**config.mk**
```make
export PLATFORM = ihp-sg13g2
export DESIGN_NAME = alu_flag_cond_unit
export DESIGN_NICKNAME = d
export VERILOG_FILES = /design/src/rtl/alu_flag_pkg.sv /design/src/rtl/alu_cond_eval.sv /design/src/rtl/alu_flag_cond_unit.sv
export SDC_FILE = /design/constraint.sdc
export NUM_CORES = 1
export LEC_CHECK = 0
export BUFFER_PORTS_ARGS = -buffer_cell sg13g2_buf_2
export CORE_AREA = 25 25 88 91
export CTS_CLUSTER_DIAMETER = 50
export DETAILED_ROUTE_END_ITERATION = 10
export DIE_AREA = 0 0 113 116
export PLACE_DENSITY = 0.94
export SYNTH_ARGS = -nofsm -noshare
export SYNTH_HDL_FRONTEND = slang
export SYNTH_SLANG_ARGS = --single-unit
```
**constraint.sdc**
```tcl
create_clock -name clk -period 3.4 [get_ports clk]
set_input_delay 0 -clock clk [delete_from_list [all_inputs] [get_ports clk]]
set_output_delay 0 -clock clk [all_outputs]
set_load 0.02 [all_outputs]
```
**src/rtl/alu_flag_pkg.sv**
```systemverilog
`default_nettype none
// ============================================================================
//  Module      : alu_flag_pkg
//  Description : Shared types for the ALU flag consumer: condition-code
//                encoding, flag bundle layout, query FSM states and the
//                default depth of the pending-update tracker.
//  Revision    : 1.0 - initial release
// ============================================================================
package alu_flag_pkg;

    // Default number of flag-setting ALU ops that may be in flight at once.
    localparam int c_MAX_PEND = 4;

    // Architectural flag bundle, packed MSB-first as {c,z,s,o}.
    typedef struct packed {
        logic c;
        logic z;
        logic s;
        logic o;
    } flags_t;

    // Branch condition selector.
    typedef enum logic [3:0] {
        COND_EQ = 4'h0,
        COND_NE = 4'h1,
        COND_CS = 4'h2,
        COND_CC = 4'h3,
        COND_MI = 4'h4,
        COND_PL = 4'h5,
        COND_VS = 4'h6,
        COND_VC = 4'h7,
        COND_HI = 4'h8,
        COND_LS = 4'h9,
        COND_GE = 4'hA,
        COND_LT = 4'hB,
        COND_GT = 4'hC,
        COND_LE = 4'hD,
        COND_AL = 4'hE,
        COND_NV = 4'hF
    } cond_e;

    // Query handshake FSM.
    typedef enum logic [1:0] {
        IDLE = 2'd0,
        WAIT = 2'd1,
        RESP = 2'd2
    } state_e;

endpackage : alu_flag_pkg
`default_nettype wire

```
**src/rtl/alu_cond_eval.sv**
```systemverilog
`default_nettype none
// ============================================================================
//  Module      : alu_cond_eval
//  Description : Purely combinational branch-condition evaluator. Maps a
//                condition code and a flag bundle to a taken/not-taken bit.
//  Revision    : 1.0 - initial release
// ============================================================================
module alu_cond_eval
    import alu_flag_pkg::*;
(
    input  flags_t flags,
    input  cond_e  code,
    output logic   taken
);

    // Signed comparisons reduce to whether sign agrees with overflow.
    logic w_s_eq_o;
    assign w_s_eq_o = (flags.s == flags.o);

    // Condition table lookup.
    always_comb begin
        taken = 1'b0;
        case (code)
            COND_EQ: taken = flags.z;
            COND_NE: taken = ~flags.z;
            COND_CS: taken = flags.c;
            COND_CC: taken = ~flags.c;
            COND_MI: taken = flags.s;
            COND_PL: taken = ~flags.s;
            COND_VS: taken = flags.o;
            COND_VC: taken = ~flags.o;
            COND_HI: taken = flags.c & ~flags.z;
            COND_LS: taken = ~flags.c | flags.z;
            COND_GE: taken = w_s_eq_o;
            COND_LT: taken = ~w_s_eq_o;
            COND_GT: taken = ~flags.z & w_s_eq_o;
            COND_LE: taken = flags.z | ~w_s_eq_o;
            COND_AL: taken = 1'b1;
            COND_NV: taken = 1'b0;
            default: taken = 1'b0;
        endcase
    end

endmodule : alu_cond_eval
`default_nettype wire

```
**src/rtl/alu_flag_cond_unit.sv**
```systemverilog
`default_nettype none
// ============================================================================
//  Module      : alu_flag_cond_unit
//  Description : Consumer end of the ALU flag interface. Holds the
//                architectural {c,z,s,o} register and a sticky overflow bit,
//                tracks flag-setting ops still in flight, and answers branch
//                condition queries over a valid/ready handshake without ever
//                evaluating against flags that are about to be overwritten.
//  Revision    : 1.0 - initial release
// ============================================================================
module alu_flag_cond_unit
    import alu_flag_pkg::*;
#(
    parameter int MAX_PEND = c_MAX_PEND,
    parameter int CNT_W    = $clog2(MAX_PEND + 1)
) (
    input  logic             clk,
    input  logic             rst,
    input  logic             pend_inc,
    input  logic             flag_valid,
    input  logic             c_flag,
    input  logic             z_flag,
    input  logic             s_flag,
    input  logic             o_flag,
    input  logic             clr_sticky,
    input  logic             cond_valid,
    input  logic [3:0]       cond_code,
    output logic             cond_ready,
    output logic             resp_valid,
    output logic             resp_taken,
    output logic [3:0]       flags_q,
    output logic             so_sticky,
    output logic [CNT_W-1:0] pend_cnt,
    output logic             pend_full,
    output logic             err_ovf,
    output logic             err_unf
);

    localparam logic [CNT_W-1:0] c_CNT_MAX = CNT_W'(MAX_PEND);
    localparam logic [CNT_W-1:0] c_CNT_ONE = CNT_W'(1);

    // ------------------------------------------------------------------------
    // Registered state
    // ------------------------------------------------------------------------
    state_e           r_state;
    flags_t           r_flags;
    logic             r_so_sticky;
    logic [CNT_W-1:0] r_cnt;
    logic             r_err_ovf;
    logic             r_err_unf;
    cond_e            r_code;
    logic             r_taken;

    // ------------------------------------------------------------------------
    // Combinational signals
    // ------------------------------------------------------------------------
    flags_t           w_in_flags;
    flags_t           w_fwd;
    logic [CNT_W-1:0] w_cnt_nxt;
    logic             w_set_ovf;
    logic             w_set_unf;
    logic             w_eff_zero;
    state_e           w_state_nxt;
    cond_e            w_eval_code;
    logic             w_eval_taken;
    logic             w_load_taken;
    logic             w_capture;

    // Bundle the incoming flags and forward them past the register when a
    // result lands in the same cycle, so a query sees the freshest values.
    always_comb begin
        w_in_flags.c = c_flag;
        w_in_flags.z = z_flag;
        w_in_flags.s = s_flag;
        w_in_flags.o = o_flag;
        w_fwd        = flag_valid ? w_in_flags : r_flags;
    end

    // Pending-op counter next value, saturating at both ends and flagging
    // protocol errors instead of wrapping.
    always_comb begin
        w_cnt_nxt = r_cnt;
        w_set_ovf = 1'b0;
        w_set_unf = 1'b0;
        case ({pend_inc, flag_valid})
            2'b10: begin
                if (r_cnt == c_CNT_MAX) begin
                    w_set_ovf = 1'b1;
                end else begin
                    w_cnt_nxt = r_cnt + c_CNT_ONE;
                end
            end
            2'b01: begin
                if (r_cnt == '0) begin
                    w_set_unf = 1'b1;
                end else begin
                    w_cnt_nxt = r_cnt - c_CNT_ONE;
                end
            end
            default: w_cnt_nxt = r_cnt;
        endcase
    end

    // A query may only be evaluated once nothing older is still in flight.
    // A pend_inc arriving alongside the query counts as older, which falls
    // out naturally from looking at the post-update count. An underflowing
    // flag_valid still delivers fresh flags, so it is treated as settled.
    assign w_eff_zero = (w_cnt_nxt == '0);

    // Single evaluator: IDLE looks at the live code, WAIT at the captured one.
    alu_cond_eval u_cond_eval (
        .flags (w_fwd),
        .code  (w_eval_code),
        .taken (w_eval_taken)
    );

    // Query FSM state register.
    always_ff @(posedge clk) begin
        if (rst) begin
            r_state <= IDLE;
        end else begin
            r_state <= w_state_nxt;
        end
    end

    // Query FSM next-state and datapath control.
    always_comb begin
        w_state_nxt  = r_state;
        w_eval_code  = r_code;
        w_load_taken = 1'b0;
        w_capture    = 1'b0;
        case (r_state)
            IDLE: begin
                w_eval_code = cond_e'(cond_code);
                if (cond_valid) begin
                    if (w_eff_zero) begin
                        w_load_taken = 1'b1;
                        w_state_nxt  = RESP;
                    end else begin
                        w_capture    = 1'b1;
                        w_state_nxt  = WAIT;
                    end
                end
            end
            WAIT: begin
                if (w_eff_zero) begin
                    w_load_taken = 1'b1;
                    w_state_nxt  = RESP;
                end
            end
            RESP: begin
                w_state_nxt = IDLE;
            end
            default: begin
                w_state_nxt = IDLE;
            end
        endcase
    end

    // Flag register, sticky overflow, pending counter, error bits and the
    // query datapath registers.
    always_ff @(posedge clk) begin
        if (rst) begin
            r_flags     <= '0;
            r_so_sticky <= 1'b0;
            r_cnt       <= '0;
            r_err_ovf   <= 1'b0;
            r_err_unf   <= 1'b0;
            r_code      <= COND_EQ;
            r_taken     <= 1'b0;
        end else begin
            if (flag_valid) begin
                r_flags <= w_in_flags;
            end
            // A new overflow beats a simultaneous clear so no event is lost.
            if (flag_valid && o_flag) begin
                r_so_sticky <= 1'b1;
            end else if (clr_sticky) begin
                r_so_sticky <= 1'b0;
            end
            r_cnt <= w_cnt_nxt;
            if (w_set_ovf) begin
                r_err_ovf <= 1'b1;
            end
            if (w_set_unf) begin
                r_err_unf <= 1'b1;
            end
            if (w_capture) begin
                r_code <= cond_e'(cond_code);
            end
            if (w_load_taken) begin
                r_taken <= w_eval_taken;
            end
        end
    end

    // ------------------------------------------------------------------------
    // Outputs
    // ------------------------------------------------------------------------
    assign cond_ready = (r_state == IDLE);
    assign resp_valid = (r_state == RESP);
    assign resp_taken = r_taken;
    assign flags_q    = r_flags;
    assign so_sticky  = r_so_sticky;
    assign pend_cnt   = r_cnt;
    assign pend_full  = (r_cnt == c_CNT_MAX);
    assign err_ovf    = r_err_ovf;
    assign err_unf    = r_err_unf;

endmodule : alu_flag_cond_unit
`default_nettype wire
```
**ihp-sg13g2_excerpts/config.mk**
```make
# From ihp-sg13g2/config.mk (excerpt)
# The design's config.mk overrides what is set with ?=.
export DONT_USE_CELLS += \
sg13g2_lgcp_1 \
sg13g2_sighold \
sg13g2_slgcp_1 \
sg13g2_dfrbp_2
export CORE_MARGIN ?= 17.5
export PLACE_DENSITY ?= 0.65
export MIN_ROUTING_LAYER    ?= Metal2
export MAX_ROUTING_LAYER    ?= Metal5
```
**ihp-sg13g2_excerpts/tech.lef**
```lef
# From ihp-sg13g2/lef/sg13g2_tech.lef (excerpt)
LAYER Metal1
  TYPE ROUTING ;
  DIRECTION HORIZONTAL ;
  PITCH 0.42 ;
  WIDTH 0.16 ;
END Metal1
LAYER Metal2
  TYPE ROUTING ;
  DIRECTION VERTICAL ;
  PITCH 0.48 ;
  WIDTH 0.20 ;
END Metal2
LAYER Metal3
  TYPE ROUTING ;
  DIRECTION HORIZONTAL ;
  PITCH 0.42 ;
  WIDTH 0.20 ;
END Metal3
LAYER Metal4
  TYPE ROUTING ;
  DIRECTION VERTICAL ;
  PITCH 0.48 ;
  WIDTH 0.20 ;
END Metal4
LAYER Metal5
  TYPE ROUTING ;
  DIRECTION HORIZONTAL ;
  PITCH 0.42 ;
  WIDTH 0.20 ;
END Metal5
# From ihp-sg13g2/lef/sg13g2_stdcell.lef (excerpt)
SITE CoreSite
  CLASS CORE ;
  SIZE 0.48 BY 3.78 ;
END CoreSite
```
**ihp-sg13g2_excerpts/setRC.tcl**
```tcl
# From ihp-sg13g2/setRC.tcl (excerpt)
# kohm/um and pF/um, for estimates until the routed wires are extracted.
set_layer_rc -layer Metal2 -resistance 2.53519E-03 -capacitance 1.69121E-04
set_layer_rc -layer Metal3 -resistance 1.54329E-03 -capacitance 1.82832E-04
set_layer_rc -layer Metal4 -resistance 6.31424E-04 -capacitance 1.66454E-04
set_layer_rc -layer Metal5 -resistance 6.84051E-04 -capacitance 8.57431E-05
set_wire_rc -signal -resistance 2.07259E-03 -capacitance 1.73072E-04
set_wire_rc -clock -resistance 2.48603E-03 -capacitance 1.44812E-04
```
**ihp-sg13g2_excerpts/cells.lib**
```liberty
/* Parts of the Liberty data used for synthesis and timing (excerpt, values as in the source).
   Cells: for some kinds of gate, the type with the most instances after synthesis (run 1). It also
   covers part of the worst setup path after synthesis (run 1). Some of that path's arcs have their
   delay table, in full. The other tables are samples, cut to their first index points. Other cells,
   attributes and tables are omitted. */
/* ihp-sg13g2/lib/sg13g2_stdcell_typ_1p20V_25C.lib */
library (sg13g2_stdcell_typ_1p20V_25C) {
  delay_model : table_lookup;
  capacitive_load_unit (1,pf);
  leakage_power_unit : "1pW";
  time_unit : "1ns";
  voltage_unit : "1V";
  nom_temperature : 25;
  nom_voltage : 1.2;
  operating_conditions (sg13g2_stdcell_typ_1p20V_25C) {
    process : 1;
    temperature : 25;
    voltage : 1.2;
  }
  lu_table_template (TIMING_DELAY_7x7ds1) {
    variable_1 : input_net_transition;
    variable_2 : total_output_net_capacitance;
  }
  power_lut_template (passive_POWER_7x1ds1) {
    variable_1 : input_transition_time;
  }
  cell (sg13g2_a21oi_1) {
    area : 9.072;
    cell_leakage_power : 114.477;
    pin (Y) {
      direction : "output";
      function : "!((A1*A2)+B1)";
    }
    pin (A1) {
      direction : "input";
      capacitance : 0.00301392;
    }
    pin (A2) {
      direction : "input";
      capacitance : 0.00304949;
    }
    pin (B1) {
      direction : "input";
      capacitance : 0.00287829;
    }
  }
  cell (sg13g2_and2_1) {
    area : 9.072;
    pin (X) {
      direction : "output";
      function : "(A*B)";
      timing () {
        related_pin : "B";
        timing_sense : positive_unate;
        timing_type : combinational;
        cell_fall (TIMING_DELAY_7x7ds1) {
          index_1 ("0.0186, 0.0966, 0.174, 0.3294, 0.6408, 1.263, 2.5074");
          index_2 ("0.001, 0.0234, 0.039, 0.0648, 0.108, 0.18, 0.3");
          values ( \
            "0.0614448, 0.117965, 0.153018, 0.210706, 0.306659, 0.466508, 0.732921", \
            "0.0973659, 0.155017, 0.190214, 0.247848, 0.344, 0.503835, 0.770086", \
            "0.120862, 0.179861, 0.215178, 0.272913, 0.36892, 0.528953, 0.795142", \
            "0.154212, 0.216689, 0.252002, 0.309939, 0.406068, 0.566132, 0.832455", \
            "0.199945, 0.269128, 0.304506, 0.362277, 0.458214, 0.618285, 0.88465", \
            "0.256306, 0.336777, 0.373573, 0.431159, 0.526749, 0.68673, 0.952606", \
            "0.325908, 0.424188, 0.463893, 0.524454, 0.62005, 0.77953, 1.04597" \
          );
        }
      }
    }
    pin (A) {
      direction : "input";
      capacitance : 0.00254256;
    }
    pin (B) {
      direction : "input";
      capacitance : 0.00253612;
    }
  }
  cell (sg13g2_dfrbpq_1) {
    area : 48.9888;
    cell_leakage_power : 510.516;
    pin (Q) {
      direction : "output";
      function : "IQ";
      timing () {
        related_pin : "CLK";
        timing_sense : non_unate;
        timing_type : rising_edge;
        cell_rise (TIMING_DELAY_7x7ds1) {
          index_1 ("0.0186, 0.0966, 0.174, 0.3294, 0.6408, 1.263, 2.5074");
          index_2 ("0.001, 0.0234, 0.039, 0.0648, 0.108, 0.18, 0.3");
          values ( \
            "0.156312, 0.221556, 0.264872, 0.336742, 0.456284, 0.655461, 0.98727", \
            "0.193883, 0.259702, 0.303134, 0.374646, 0.494267, 0.693571, 1.02603", \
            "0.219552, 0.28525, 0.328671, 0.400172, 0.519756, 0.718981, 1.05283", \
            "0.258003, 0.323679, 0.367198, 0.438686, 0.558207, 0.75734, 1.0894", \
            "0.313349, 0.378983, 0.422406, 0.494019, 0.613563, 0.812697, 1.14462", \
            "0.389671, 0.455303, 0.498808, 0.570266, 0.689911, 0.889149, 1.22102", \
            "0.492522, 0.55849, 0.601935, 0.673454, 0.793027, 0.992345, 1.32417" \
          );
        }
      }
    }
    pin (CLK) {
      direction : "input";
      capacitance : 0.00276968;
      internal_power () {
        rise_power (passive_POWER_7x1ds1) {
          index_1 ("0.0186, 0.0966");
          values ( \
            "0.0110468, 0.0106605" \
          );
        }
      }
    }
    pin (D) {
      direction : "input";
      capacitance : 0.00141962;
    }
    pin (RESET_B) {
      direction : "input";
      capacitance : 0.00508666;
    }
    ff (IQ,IQN) {
      clear : "RESET_B'";
      clocked_on : "CLK";
      next_state : "D";
    }
  }
  cell (sg13g2_inv_1) {
    area : 5.4432;
    cell_leakage_power : 63.0032;
    pin (Y) {
      direction : "output";
      function : "!(A)";
    }
    pin (A) {
      direction : "input";
      capacitance : 0.00286745;
    }
  }
  cell (sg13g2_mux2_1) {
    area : 18.144;
    cell_leakage_power : 246.339;
    pin (X) {
      direction : "output";
      function : "(!S*A0)+(S*A1)";
    }
    pin (A0) {
      direction : "input";
      capacitance : 0.00278055;
    }
    pin (A1) {
      direction : "input";
      capacitance : 0.00288461;
    }
    pin (S) {
      direction : "input";
      capacitance : 0.00505031;
    }
  }
  cell (sg13g2_nor2_1) {
    area : 7.2576;
    cell_leakage_power : 82.9235;
    pin (Y) {
      direction : "output";
      function : "!(A+B)";
    }
    pin (A) {
      direction : "input";
      capacitance : 0.00304068;
    }
    pin (B) {
      direction : "input";
      capacitance : 0.00291906;
    }
  }
}
```
Word level (Yosys, flattened, before mapping). Index checks and enable logic that the tools add are counted.

Add/subtract/negate cells: 2. Equal/unequal tests: 23. Muxes and demuxes: 22. Bitwise gates (word level): 9. Reduce and logical (&&, ||, !) cells: 7.

Operator list (number): 4-bit == test (second input constant) (8); 4-bit by 3-bit == test with 1-bit output (second input constant) (4); 1-bit case mux with 16 select lines (1); 1-bit 2-to-1 mux (11); 4-bit by 2-bit == test with 1-bit output (second input constant) (2); 4-bit 2-to-1 mux (2); 3-bit logical NOT (2); 2-bit 2-to-1 mux (3); 3-bit 2-to-1 mux (2); 3-bit case mux with 2 select lines (1); 1-bit inverter (5); 2-bit by 1-bit == test with 1-bit output (second input constant) (2); 2-bit == test (second input constant) (2); 4-bit by 1-bit == test with 1-bit output (second input constant) (1); 4-bit logical NOT (1); 2-bit != test (second input constant) (2); 2-bit case mux with 2 select lines (1); 3-bit by 1-bit adder with 3-bit output (second input constant) (1); 3-bit == test (second input constant) (1); 3-bit by 1-bit subtractor with 3-bit output (second input constant) (1); 1-bit bitwise AND (2); 2-bit logical NOT (1); 1-bit OR (2); 1-bit case mux with 2 select lines (1); other kinds (4) (4).

Register bits after elaboration: 17. Input port bits: 14. Output and inout port bits: 14. Word-level logic and storage cells: 74.

Logic depth before layout (Yosys ltp). Gate-level depths: netlist (run 1).

Depth after elaboration: 7. Gate-level depth with buffers: 8. Gate-level depth less buffers: 6.

Hierarchy. From an unflattened synthesis (run 1), not the netlist that was laid out.

Cells, all modules: 124. Area, all modules: 1963.0 µm².

By module, submodules not included: alu_flag_cond_unit (times used 1, cells an instance 99, area each 1710.8 µm², sequential area each 832.8 µm²); alu_cond_eval (times used 1, cells an instance 25, area each 252.2 µm², sequential area each 0.0 µm²).

Least setup slack after synthesis (run 1). OpenSTA, ideal clock, no wires.

Kind: register to register. Start: reg r_cnt[0], in the netlist pend_cnt[0]. End: reg r_code[3]. Setup time: 0.117 ns. Arrival time: 1.020 ns. Required time: 3.283 ns. Setup slack: 2.263 ns. Stages on the path, launching flop included: 8. Path buffers: 1. Clock period less this slack: 1.137 ns. Cells stage by stage: dfrbpq_1 > nand3_1 > nand2b_1 > o21ai_1 > or2_1 > buf_2 > mux2_1 > and2_1.

Longest elaborated chain between the ends: 7. Elaborated cells on any way between the ends: 11. Those cells by class: 2 x add/sub; 1 x eq/ne; 6 x mux; 2 x reduce/logical.

Ends and longest elaborated chain: from (decl) (RTL line alu_flag_cond_unit.sv:48) `logic [CNT_W-1:0] r_cnt;`; from (signal assigned) (RTL line alu_flag_cond_unit.sv:181) `r_cnt <= w_cnt_nxt;`; 3-bit by 1-bit subtractor with 3-bit output, or another cell as far along (RTL line alu_flag_cond_unit.sv:97) `w_cnt_nxt = r_cnt - c_CNT_ONE;`; 3-bit 2-to-1 mux, on equally long branches (RTL line alu_flag_cond_unit.sv:94, alu_flag_cond_unit.sv:87); 3-bit case mux with 2 select lines * (RTL line alu_flag_cond_unit.sv:85) `case ({pend_inc, flag_valid})`; 3-bit logical NOT * (RTL line alu_flag_cond_unit.sv:108) `assign w_eff_zero = (w_cnt_nxt == '0);`; 1-bit 2-to-1 mux * (RTL line alu_flag_cond_unit.sv:136) `if (w_eff_zero) begin`; 1-bit 2-to-1 mux * (RTL line alu_flag_cond_unit.sv:135) `if (cond_valid) begin`; 1-bit 2-to-1 mux * (RTL line alu_flag_cond_unit.sv:132) `case (r_state)`; to (signal assigned) (RTL line alu_flag_cond_unit.sv:189) `r_code <= cond_e'(cond_code);`; to (decl) (RTL line alu_flag_cond_unit.sv:51) `cond_e r_code;`.

Every way passes the cells marked *; elsewhere a longest branch is shown, timed or not. A chain may end at the register's enable or synchronous reset.

Final worst setup path (run 1).
Start: reg r_state[0]. End: reg r_taken, in the netlist resp_taken.

Longest elaborated chain between the ends: 4. Elaborated cells on any way between the ends: 21. Those cells by class: 16 x eq/ne; 3 x mux; 2 x reduce/logical.

Ends and longest elaborated chain: from (decl) (RTL line alu_flag_cond_unit.sv:45) `state_e r_state;`; from (signal assigned) (RTL line alu_flag_cond_unit.sv:122) `r_state <= w_state_nxt;`; 2-bit logical NOT (RTL line alu_flag_cond_unit.sv:132); 4-bit 2-to-1 mux (RTL line alu_flag_cond_unit.sv:132); 4-bit == test, or another cell as far along (RTL line alu_cond_eval.sv:23) `case (code)`; 1-bit case mux with 16 select lines (RTL line alu_cond_eval.sv:23); to (signal assigned) (RTL line alu_flag_cond_unit.sv:192) `r_taken <= w_eval_taken;`; to (decl) (RTL line alu_flag_cond_unit.sv:52) `logic r_taken;`.

Parallel ways exist; a longest one is shown, timed or not.

Use of the excerpt's cells after synthesis (run 1).
Cells by type: dfrbpq_1 (number 17, area 832.8 µm²); nor2_1 (number 16, area 116.1 µm²); a21oi_1 (number 13, area 117.9 µm²); inv_1 (number 12, area 65.3 µm²); mux2_1 (number 11, area 199.6 µm²); and2_1 (number 10, area 90.7 µm²); other types (25) (number 68, area 821.8 µm²); all cells (number 147, area 2244.3 µm²).

Cell delays on the worst setup path before layout (run 1). OpenSTA, ideal clock, no wires.

Kind: register to register. Launch clock arrival: 0.0000 ns.

Arcs: dfrbpq_1 (pins CLK->Q, transitions rise->rise, input transition 0.0000 ns, fanout 9, load 0.0445 pF, arc delay 0.2710 ns, output arrival 0.2710 ns); nand3_1 (pins B->Y, transitions rise->fall, input transition 0.1875 ns, fanout 2, load 0.0052 pF, arc delay 0.1287 ns, output arrival 0.3997 ns); nand2b_1 (pins A_N->Y, transitions fall->fall, input transition 0.0914 ns, fanout 2, load 0.0060 pF, arc delay 0.1142 ns, output arrival 0.5139 ns); o21ai_1 (pins B1->Y, transitions fall->rise, input transition 0.0514 ns, fanout 4, load 0.0111 pF, arc delay 0.0750 ns, output arrival 0.5888 ns); or2_1 (pins A->X, transitions rise->rise, input transition 0.1463 ns, fanout 1, load 0.0027 pF, arc delay 0.1139 ns, output arrival 0.7027 ns); buf_2 (pins A->X, transitions rise->rise, input transition 0.0266 ns, fanout 4, load 0.0204 pF, arc delay 0.0896 ns, output arrival 0.7924 ns); mux2_1 (pins S->X, transitions rise->fall, input transition 0.0529 ns, fanout 1, load 0.0025 pF, arc delay 0.1576 ns, output arrival 0.9500 ns); and2_1 (pins B->X, transitions fall->fall, input transition 0.0348 ns, fanout 1, load 0.0014 pF, arc delay 0.0700 ns, output arrival 1.0200 ns).

Arrival time: 1.0200 ns. Required time: 3.2829 ns. Setup slack: 2.2629 ns.

==> flow_summary.json, run 1 <==
{
  "hold_viol_final": 0,
  "clock-sinks": 17,
  "first_global_vias": 1154,
  "rsz0062_at_grt": "no",
  "numPortBuffers": 27,
  "avgSynthCellArea_um2": 15.27,
  "whs_path_depth": 3,
  "cts_max_path_buffers": 2,
  "cp_max_fo": 7,
  "min_to": "so_sticky$_SDFFE_PP0P_",
  "regToRegSetupSlack_ns": 1.94,
  "metal4RoutedLength_um": 287,
  "layout-drive-gt1-share_pct": 22.61,
  "grtUsageTotal_pct": 5.245,
  "dp_slack_ns": 1.975,
  "power_mw": 0.4597,
  "dp_hpwl_um": 3941,
  "synth_top_area_share_pct": 37.11,
  "initialDrtViolationCount": 122,
  "grt_use_metal3_pct": 6.719,
  "cts_buffers": 5,
  "routed_wl_um": 4696,
  "reg2regPathDepth": 7,
  "endpoint_kind": "flip-flop",
  "max_slew_margin_pct": 91.05,
  "reg2reg_from": "r_state[0]$_SDFFE_PP0P_",
  "drv_fanout": 0,
  "core_um2": 4010,
  "ant_nets": 0,
  "vias": 1181,
  "power_density_nw_per_um2": 174.0,
  "use_metal4_pct": 0.1406,
  "run_status": "completed",
  "ys_warn_count": 1,
  "cp.buffers_inverters": 1,
  "drc": 0,
  "clk_pin_slew_ns": 0.06,
  "cp-start-kind": "flip-flop",
  "min_period_over_period_pct": 42.87,
  "maxCapViolCount": 0,
  "grt.busiest_layer": "Metal2",
  "post_drt_wl_per_cell_um": 23.60,
  "grt_start_max_net_pins": 9,
  "syn_inst": 147,
  "htree_num_levels": 2,
  "fin_ws_ns": 1.943,
  "grt_util_metal2_pct": 14.98,
  "die_w_um": 113,
  "die_h_um": 116,
  "dp.cells": 189,
  "areaGrowthSynthToFinish_pct": 17.70,
  "antennaDiodeCount": 0,
  "vias_per_cell": 5.935,
  "synthTopCellsByArea": "dfrbpq_1 37%, mux2_1 8.9%, mux2_2 8.0%, a21oi_1 5.3%, nor2_1 5.2%",
  "insertion_delay_ns": 0.19,
  "ioPinCount": 28,
  "syn_area_um2": 2244,
  "wl_metal3_um": 1797,
  "required_ns": 3.47,
  "finalSetupViolCount": 0,
  "tritoncts": "done",
  "finalHoldWorstSlack_ns": 0.05148,
  "rr_endpoint": "resp_taken$_SDFFE_PP0P_",
  "tns_ns": 0,
  "die_area_um2": 13110,
  "ir_worst_vdd_mv": 4.026,
  "drv_slew": 0,
  "worst_pin_slew_ns": 0.2245,
  "antenna_found_initial": 0,
  "finalWeightedCongestion": 0.4983,
  "cts_setup_buffers": 0,
  "nWellTaps": 0,
  "skew_ns": 0.007520,
  "fin_cells": 199,
  "synth-seq-area-share_pct": 37.11,
  "leakagePower_nw": 99.49,
  "slowest_stage": "mux2_2",
  "cts-root-buf": "buf_2",
  "cp.arrival_ns": 1.53,
  "start_util_pct": 55.97,
  "fin_crit_ns": 1.457,
  "grt_overflow_total": 0,
  "critical-path-top-delay-family": "simple AND/OR/NAND/NOR gates",
  "yosysUniqueCellTypes": 31,
  "hold_path.class": "in -> reg",
  "synth_area_leader_cell": "dfrbpq_1",
  "first_pass_iters": 4,
  "fin_nets": 212,
  "crit_chain": "nor2_2 -> buf_1 -> mux2_2 -> nor2_1 -> mux2_1 -> nor4_1 -> a21oi_1",
  "min-delay-start": "o_flag",
  "grt_pass1_wl_um": 7480,
  "slowest_delay_ns": 0.23,
  "timing.fmax_mhz": 686.1,
  "synth-seq-cells": 17,
  "crit_type": "reg -> reg",
  "rows": 17,
  "metal2_length_um": 2611
}
==> worst reg2reg max path, stage by stage, from the launching register on <==
cell      delay [ns]
dfrbpq_1        0.21
nor2_2          0.15
buf_1           0.21
mux2_2          0.23
nor2_1          0.08
mux2_1          0.17
nor4_1          0.18
a21oi_1         0.10
==> stage by stage <==
step / instance area [µm²] / utilization [%]
2_1_floorplan: 2361 / -
3_3_place_gp: 2547 / 63.53
3_5_place_dp: 2547 / 63.53
4_1_cts: 2625 / 65.48
5_1_grt: 2642 / 65.88
6_report: 2642 / 65.88
==> cell usage after synthesis <==
| master | number |
|---|---|
| a21oi_1 | 13 |
| buf_8 | 3 |
| dfrbpq_1 | 17 |
| nor4_1 | 1 |
| nand2b_1 | 4 |
| o21ai_1 | 6 |
| or2_2 | 1 |
| buf_2 | 1 |
| nor2b_2 | 1 |
| nor2_2 | 1 |
| and3_1 | 1 |
| buf_1 | 1 |
| and2_1 | 10 |
| xor2_1 | 2 |
| nand4_1 | 2 |
| or3_1 | 1 |
| nand2_1 | 5 |
| inv_1 | 12 |
| nand3b_1 | 2 |
| mux2_1 | 11 |
| a22oi_1 | 2 |
| a221oi_1 | 3 |
| or2_1 | 3 |
| xnor2_1 | 2 |
| tiehi | 1 |
| mux2_2 | 9 |
| nand3_1 | 6 |
| or4_2 | 1 |
| nor2_1 | 16 |
| nor3_1 | 1 |
| nor2b_1 | 8 |
==> cell usage in the layout (no fill, tap or decap), drive strengths merged <==
cell	count
buf	36
mux2	20
dfrbpq	17
tiehi	17
nor2	17
inv	15
a21oi	13
and2	10
nor2b	9
o21ai	6
nand3	6
nand2	5
nand2b	4
or2	4
a221oi	3
a22oi	2
xor2	2
nand4	2
nand3b	2
xnor2	2
dlygate4sd3	2
or3	1
nor3	1
or4	1
nor4	1
and3	1
==> logic make-up after synthesis <==
family,after synthesis,share of synthesized area [%]
buffers and inverters,17,6.791
other,1,0.3234
flip-flops,17,37.11
AO/OA/AOI/OAI,24,10.59
XOR/XNOR,4,2.587
AND/OR/NAND/NOR,64,25.71
multiplexers,20,16.90
==> per-layer routing <==
layer / part of all wire (%) / vias to the layer above
Metal1: - / 599
Metal2: 56 / 533
Metal3: 38 / 49
Metal4: 6.1 / 0
Metal5: 0 / -
==> cell type report <==
type / count / area [µm²]
sequential: 17 / 832.8
clock buffer: 5 / 45.36
multi-input combinational: 112 / 1252
timing repair buffer: 33 / 306.6
tie: 17 / 123.4
inverter: 12 / 65.32
fill: 205 / 1368
clock inverter: 3 / 16.33
==> timing repair <==
item / 4_1_cts / 5_1_grt
resized for setup: 0 / 0
endpoints found under the hold margin: 1 / 1
hold buffers: 1 / 1
==> power breakdown <==
group | total, mW | switching [mW] | internal (mW)
logic | 0.0937 | 0.0482 | 0.0454
registers | 0.287 | 0.00546 | 0.282
clock network | 0.0789 | 0.0469 | 0.0318
total | 0.460 | 0.101 | 0.359
==> sequential cells by signal, indices dropped and copies added (netlist names) <==
| name | cells |
|---|---|
| r_state | 2 |
| err_unf | 1 |
| so_sticky | 1 |
| flags_q | 4 |
| pend_cnt | 3 |
| resp_taken | 1 |
| r_code | 4 |
| err_ovf | 1 |
==> how the worst max path moves through the flow <==
stage                                 start                      end  slack, ns  cells past startpoint
finish              r_state[0]$_SDFFE_PP0P_  resp_taken$_SDFFE_PP0P_       1.94                      7
global route        r_state[0]$_SDFFE_PP0P_  resp_taken$_SDFFE_PP0P_       1.83                      7
CTS                 r_state[0]$_SDFFE_PP0P_  resp_taken$_SDFFE_PP0P_       1.97                      7
detailed placement  r_state[0]$_SDFFE_PP0P_  resp_taken$_SDFFE_PP0P_       1.97                      7
global placement    r_state[0]$_SDFFE_PP0P_  resp_taken$_SDFFE_PP0P_       2.06                      7
floorplan            pend_cnt[0]$_SDFF_PP0_   r_code[3]$_SDFFE_PP0P_       2.26                      7
Power figures use the tool's default switching activity.
==> inputs of run 2 (changes only) <==
--- a/config.mk
+++ b/config.mk
@@ -6,11 +6,11 @@
 export NUM_CORES = 1
 export LEC_CHECK = 0
 export BUFFER_PORTS_ARGS = -buffer_cell sg13g2_buf_2
-export CORE_AREA = 25 25 88 91
+export CORE_MARGIN = 25
+export CORE_UTILIZATION = 50
 export CTS_CLUSTER_DIAMETER = 50
 export DETAILED_ROUTE_END_ITERATION = 10
-export DIE_AREA = 0 0 113 116
-export PLACE_DENSITY = 0.94
+export PLACE_DENSITY = 0.88
 export SYNTH_ARGS = -nofsm -noshare
 export SYNTH_HDL_FRONTEND = slang
 export SYNTH_SLANG_ARGS = --single-unit
==> constraint.sdc (replaced) <==
create_clock -name clk -period 1.17 [get_ports clk]
set_input_delay 0 -clock clk [delete_from_list [all_inputs] [get_ports clk]]
set_output_delay 0 -clock clk [all_outputs]
set_load 0.02 [all_outputs]
==> run 2 against run 1 <==
The flow now finishes with violations (setup timing). Power grew to 3.0 times the previous value. Highest routed layer is now Metal5. Critical path depth stayed put. Via count is 4.6% higher. Clock power grew to 2.9 times the previous value. Cell count is 6.0% higher. Die area is 4.4% higher.
==> flow_summary.json, run 2 (synthesis gave the netlist of run 1 again) <==
{
  "run_status": "finished, violations left",
  "violations": "setup timing",
  "first_global_vias": 1165,
  "reg2reg_from": "r_state[0]$_SDFFE_PP0P_",
  "ir_worst_vdd_mv": 3.829,
  "mostFrequentLayoutCells": "33 x buf_2, 17 x tiehi, 16 x nor2_1",
  "numPortBuffers": 27,
  "max_slew_margin_pct": 92.16,
  "die_h_um": 117,
  "ant_nets": 0,
  "post_drt_wl_per_cell_um": 22.65,
  "rsz0062_at_grt": "yes",
  "hold_viol_final": 0,
  "drc": 0,
  "cp.arrival_ns": 1.29,
  "finalSetupViolCount": 1,
  "drv_slew": 0,
  "crit_type": "reg -> reg",
  "clk_pin_slew_ns": 0.06,
  "power_density_nw_per_um2": 491.3,
  "cts_max_path_buffers": 2,
  "min-delay-start": "clr_sticky",
  "reg2regPathDepth": 7,
  "grtUsageTotal_pct": 4.891,
  "fin_ws_ns": -0.05035,
  "use_metal4_pct": 0,
  "ioPinCount": 28,
  "drv_fanout": 0,
  "vias_per_cell": 5.853,
  "first_pass_iters": 4,
  "tritoncts": "done",
  "skew_ns": 0.006095,
  "core_um2": 4257,
  "fin_crit_ns": 1.220,
  "die_area_um2": 13690,
  "whs_path_depth": 4,
  "nWellTaps": 0,
  "final_core_util_pct": 65.60,
  "htree_num_levels": 2,
  "cp-start-kind": "flip-flop",
  "leakagePower_nw": 105.9,
  "worst_pin_slew_ns": 0.1967,
  "grt_use_metal3_pct": 6.527,
  "required_ns": 1.24,
  "cp_max_fo": 5,
  "endpoint_kind": "flip-flop",
  "min_to": "so_sticky$_SDFFE_PP0P_",
  "vias": 1235,
  "timing.fmax_mhz": 819.4,
  "final_common_cell": "buf_2",
  "maxCapViolCount": 0,
  "dp_hpwl_um": 3851,
  "routed_wl_um": 4779,
  "initialDrtViolationCount": 62,
  "layout-drive-gt1-share_pct": 26.54,
  "grt_pass1_wl_um": 7408,
  "grt_overflow_total": 0,
  "grt_util_metal2_pct": 13.94,
  "cts-root-buf": "buf_2",
  "insertion_delay_ns": 0.19,
  "fin_nets": 224,
  "rr_endpoint": "resp_taken$_SDFFE_PP0P_",
  "antenna_found_initial": 0,
  "finalHoldWorstSlack_ns": 0.02379,
  "finalWeightedCongestion": 0.5289,
  "die_w_um": 117,
  "rows": 17,
  "grt_start_max_net_pins": 9,
  "cts_buffers": 5,
  "grt.busiest_layer": "Metal2",
  "min_period_over_period_pct": 104.3,
  "regToRegSetupSlack_ns": -0.05,
  "clock-sinks": 17,
  "start_util_pct": 52.73,
  "areaGrowthSynthToFinish_pct": 24.41,
  "hold_path.class": "in -> reg",
  "antennaDiodeCount": 0
}
==> run 2: per-layer routing <==
| layer | wire length (µm) | part of all wire [%] |
|---|---|---|
| Metal3 | 1817 | 38 |
| Metal4 | 334 | 7.0 |
| Metal2 | 2594 | 54 |
| Metal5 | 32 | 0.67 |
==> run 2: through the flow <==
stage               cell area, µm²  TNS (ns)  setup slack (ns)  std cells  power [mW]
CTS                           2749  -0.02718          -0.02718        208       1.362
global route                  2792   -0.1145          -0.08419        211       1.432
global placement              2609         0          0.006647        194       1.109
floorplan                     2361         0           0.03292        163       1.044
finish                        2792  -0.05035          -0.05035        211       1.372
detailed placement            2609   -0.1918          -0.04331        194       1.121
==> run 2: how the worst max path moves through the flow <==
stage,start,end,slack (ns),cells past startpoint
final,r_state[0]$_SDFFE_PP0P_,resp_taken$_SDFFE_PP0P_,-0.05,7
after detailed placement,pend_cnt[0]$_SDFF_PP0_,r_code[2]$_SDFFE_PP0P_,-0.04,6
after global routing,r_state[0]$_SDFFE_PP0P_,resp_taken$_SDFFE_PP0P_,-0.08,8
after CTS,r_state[1]$_SDFFE_PP0P_,resp_taken$_SDFFE_PP0P_,-0.03,7
after global placement,pend_cnt[0]$_SDFF_PP0_,r_code[2]$_SDFFE_PP0P_,0.007,6
after floorplan,pend_cnt[0]$_SDFF_PP0_,r_code[3]$_SDFFE_PP0P_,0.03,7
==> run 2: what timing repair did <==
| item | in CTS | in global routing |
|---|---|---|
| pin swaps | 2 | 3 |
| cloned | 0 | 0 |
| endpoints found under the setup margin | 5 | 5 |
| gates resized for setup | 4 | 7 |
| hold buffers | 1 | 0 |
| setup buffers | 5 | 3 |
| hold endpoints to repair | 3 | 0 |
==> run 2: area by class of cell <==
type	count	area, µm²
Clock buffer	5	45.36
Clock inverter	3	16.33
Fill cell	226	1464
Inverter	12	65.32
Multi-Input combinational cell	112	1265
Sequential cell	17	841.9
Tie cell	17	123.4
Timing Repair Buffer	45	435.5
==> run 2: critical path: stages (launching register included) <==
cell      delay (ns)
dfrbpq_2        0.20
nor2_2          0.13
buf_8           0.12
mux2_2          0.18
mux2_1          0.15
and2_1          0.09
a221oi_1        0.14
a21oi_1         0.09
==> run 2: power breakdown <==
group	internal (mW)	switching [mW]	total (mW)
logic	0.157	0.148	0.306
registers	0.821	0.0156	0.837
clock network	0.0926	0.137	0.230
total	1.07	0.301	1.37
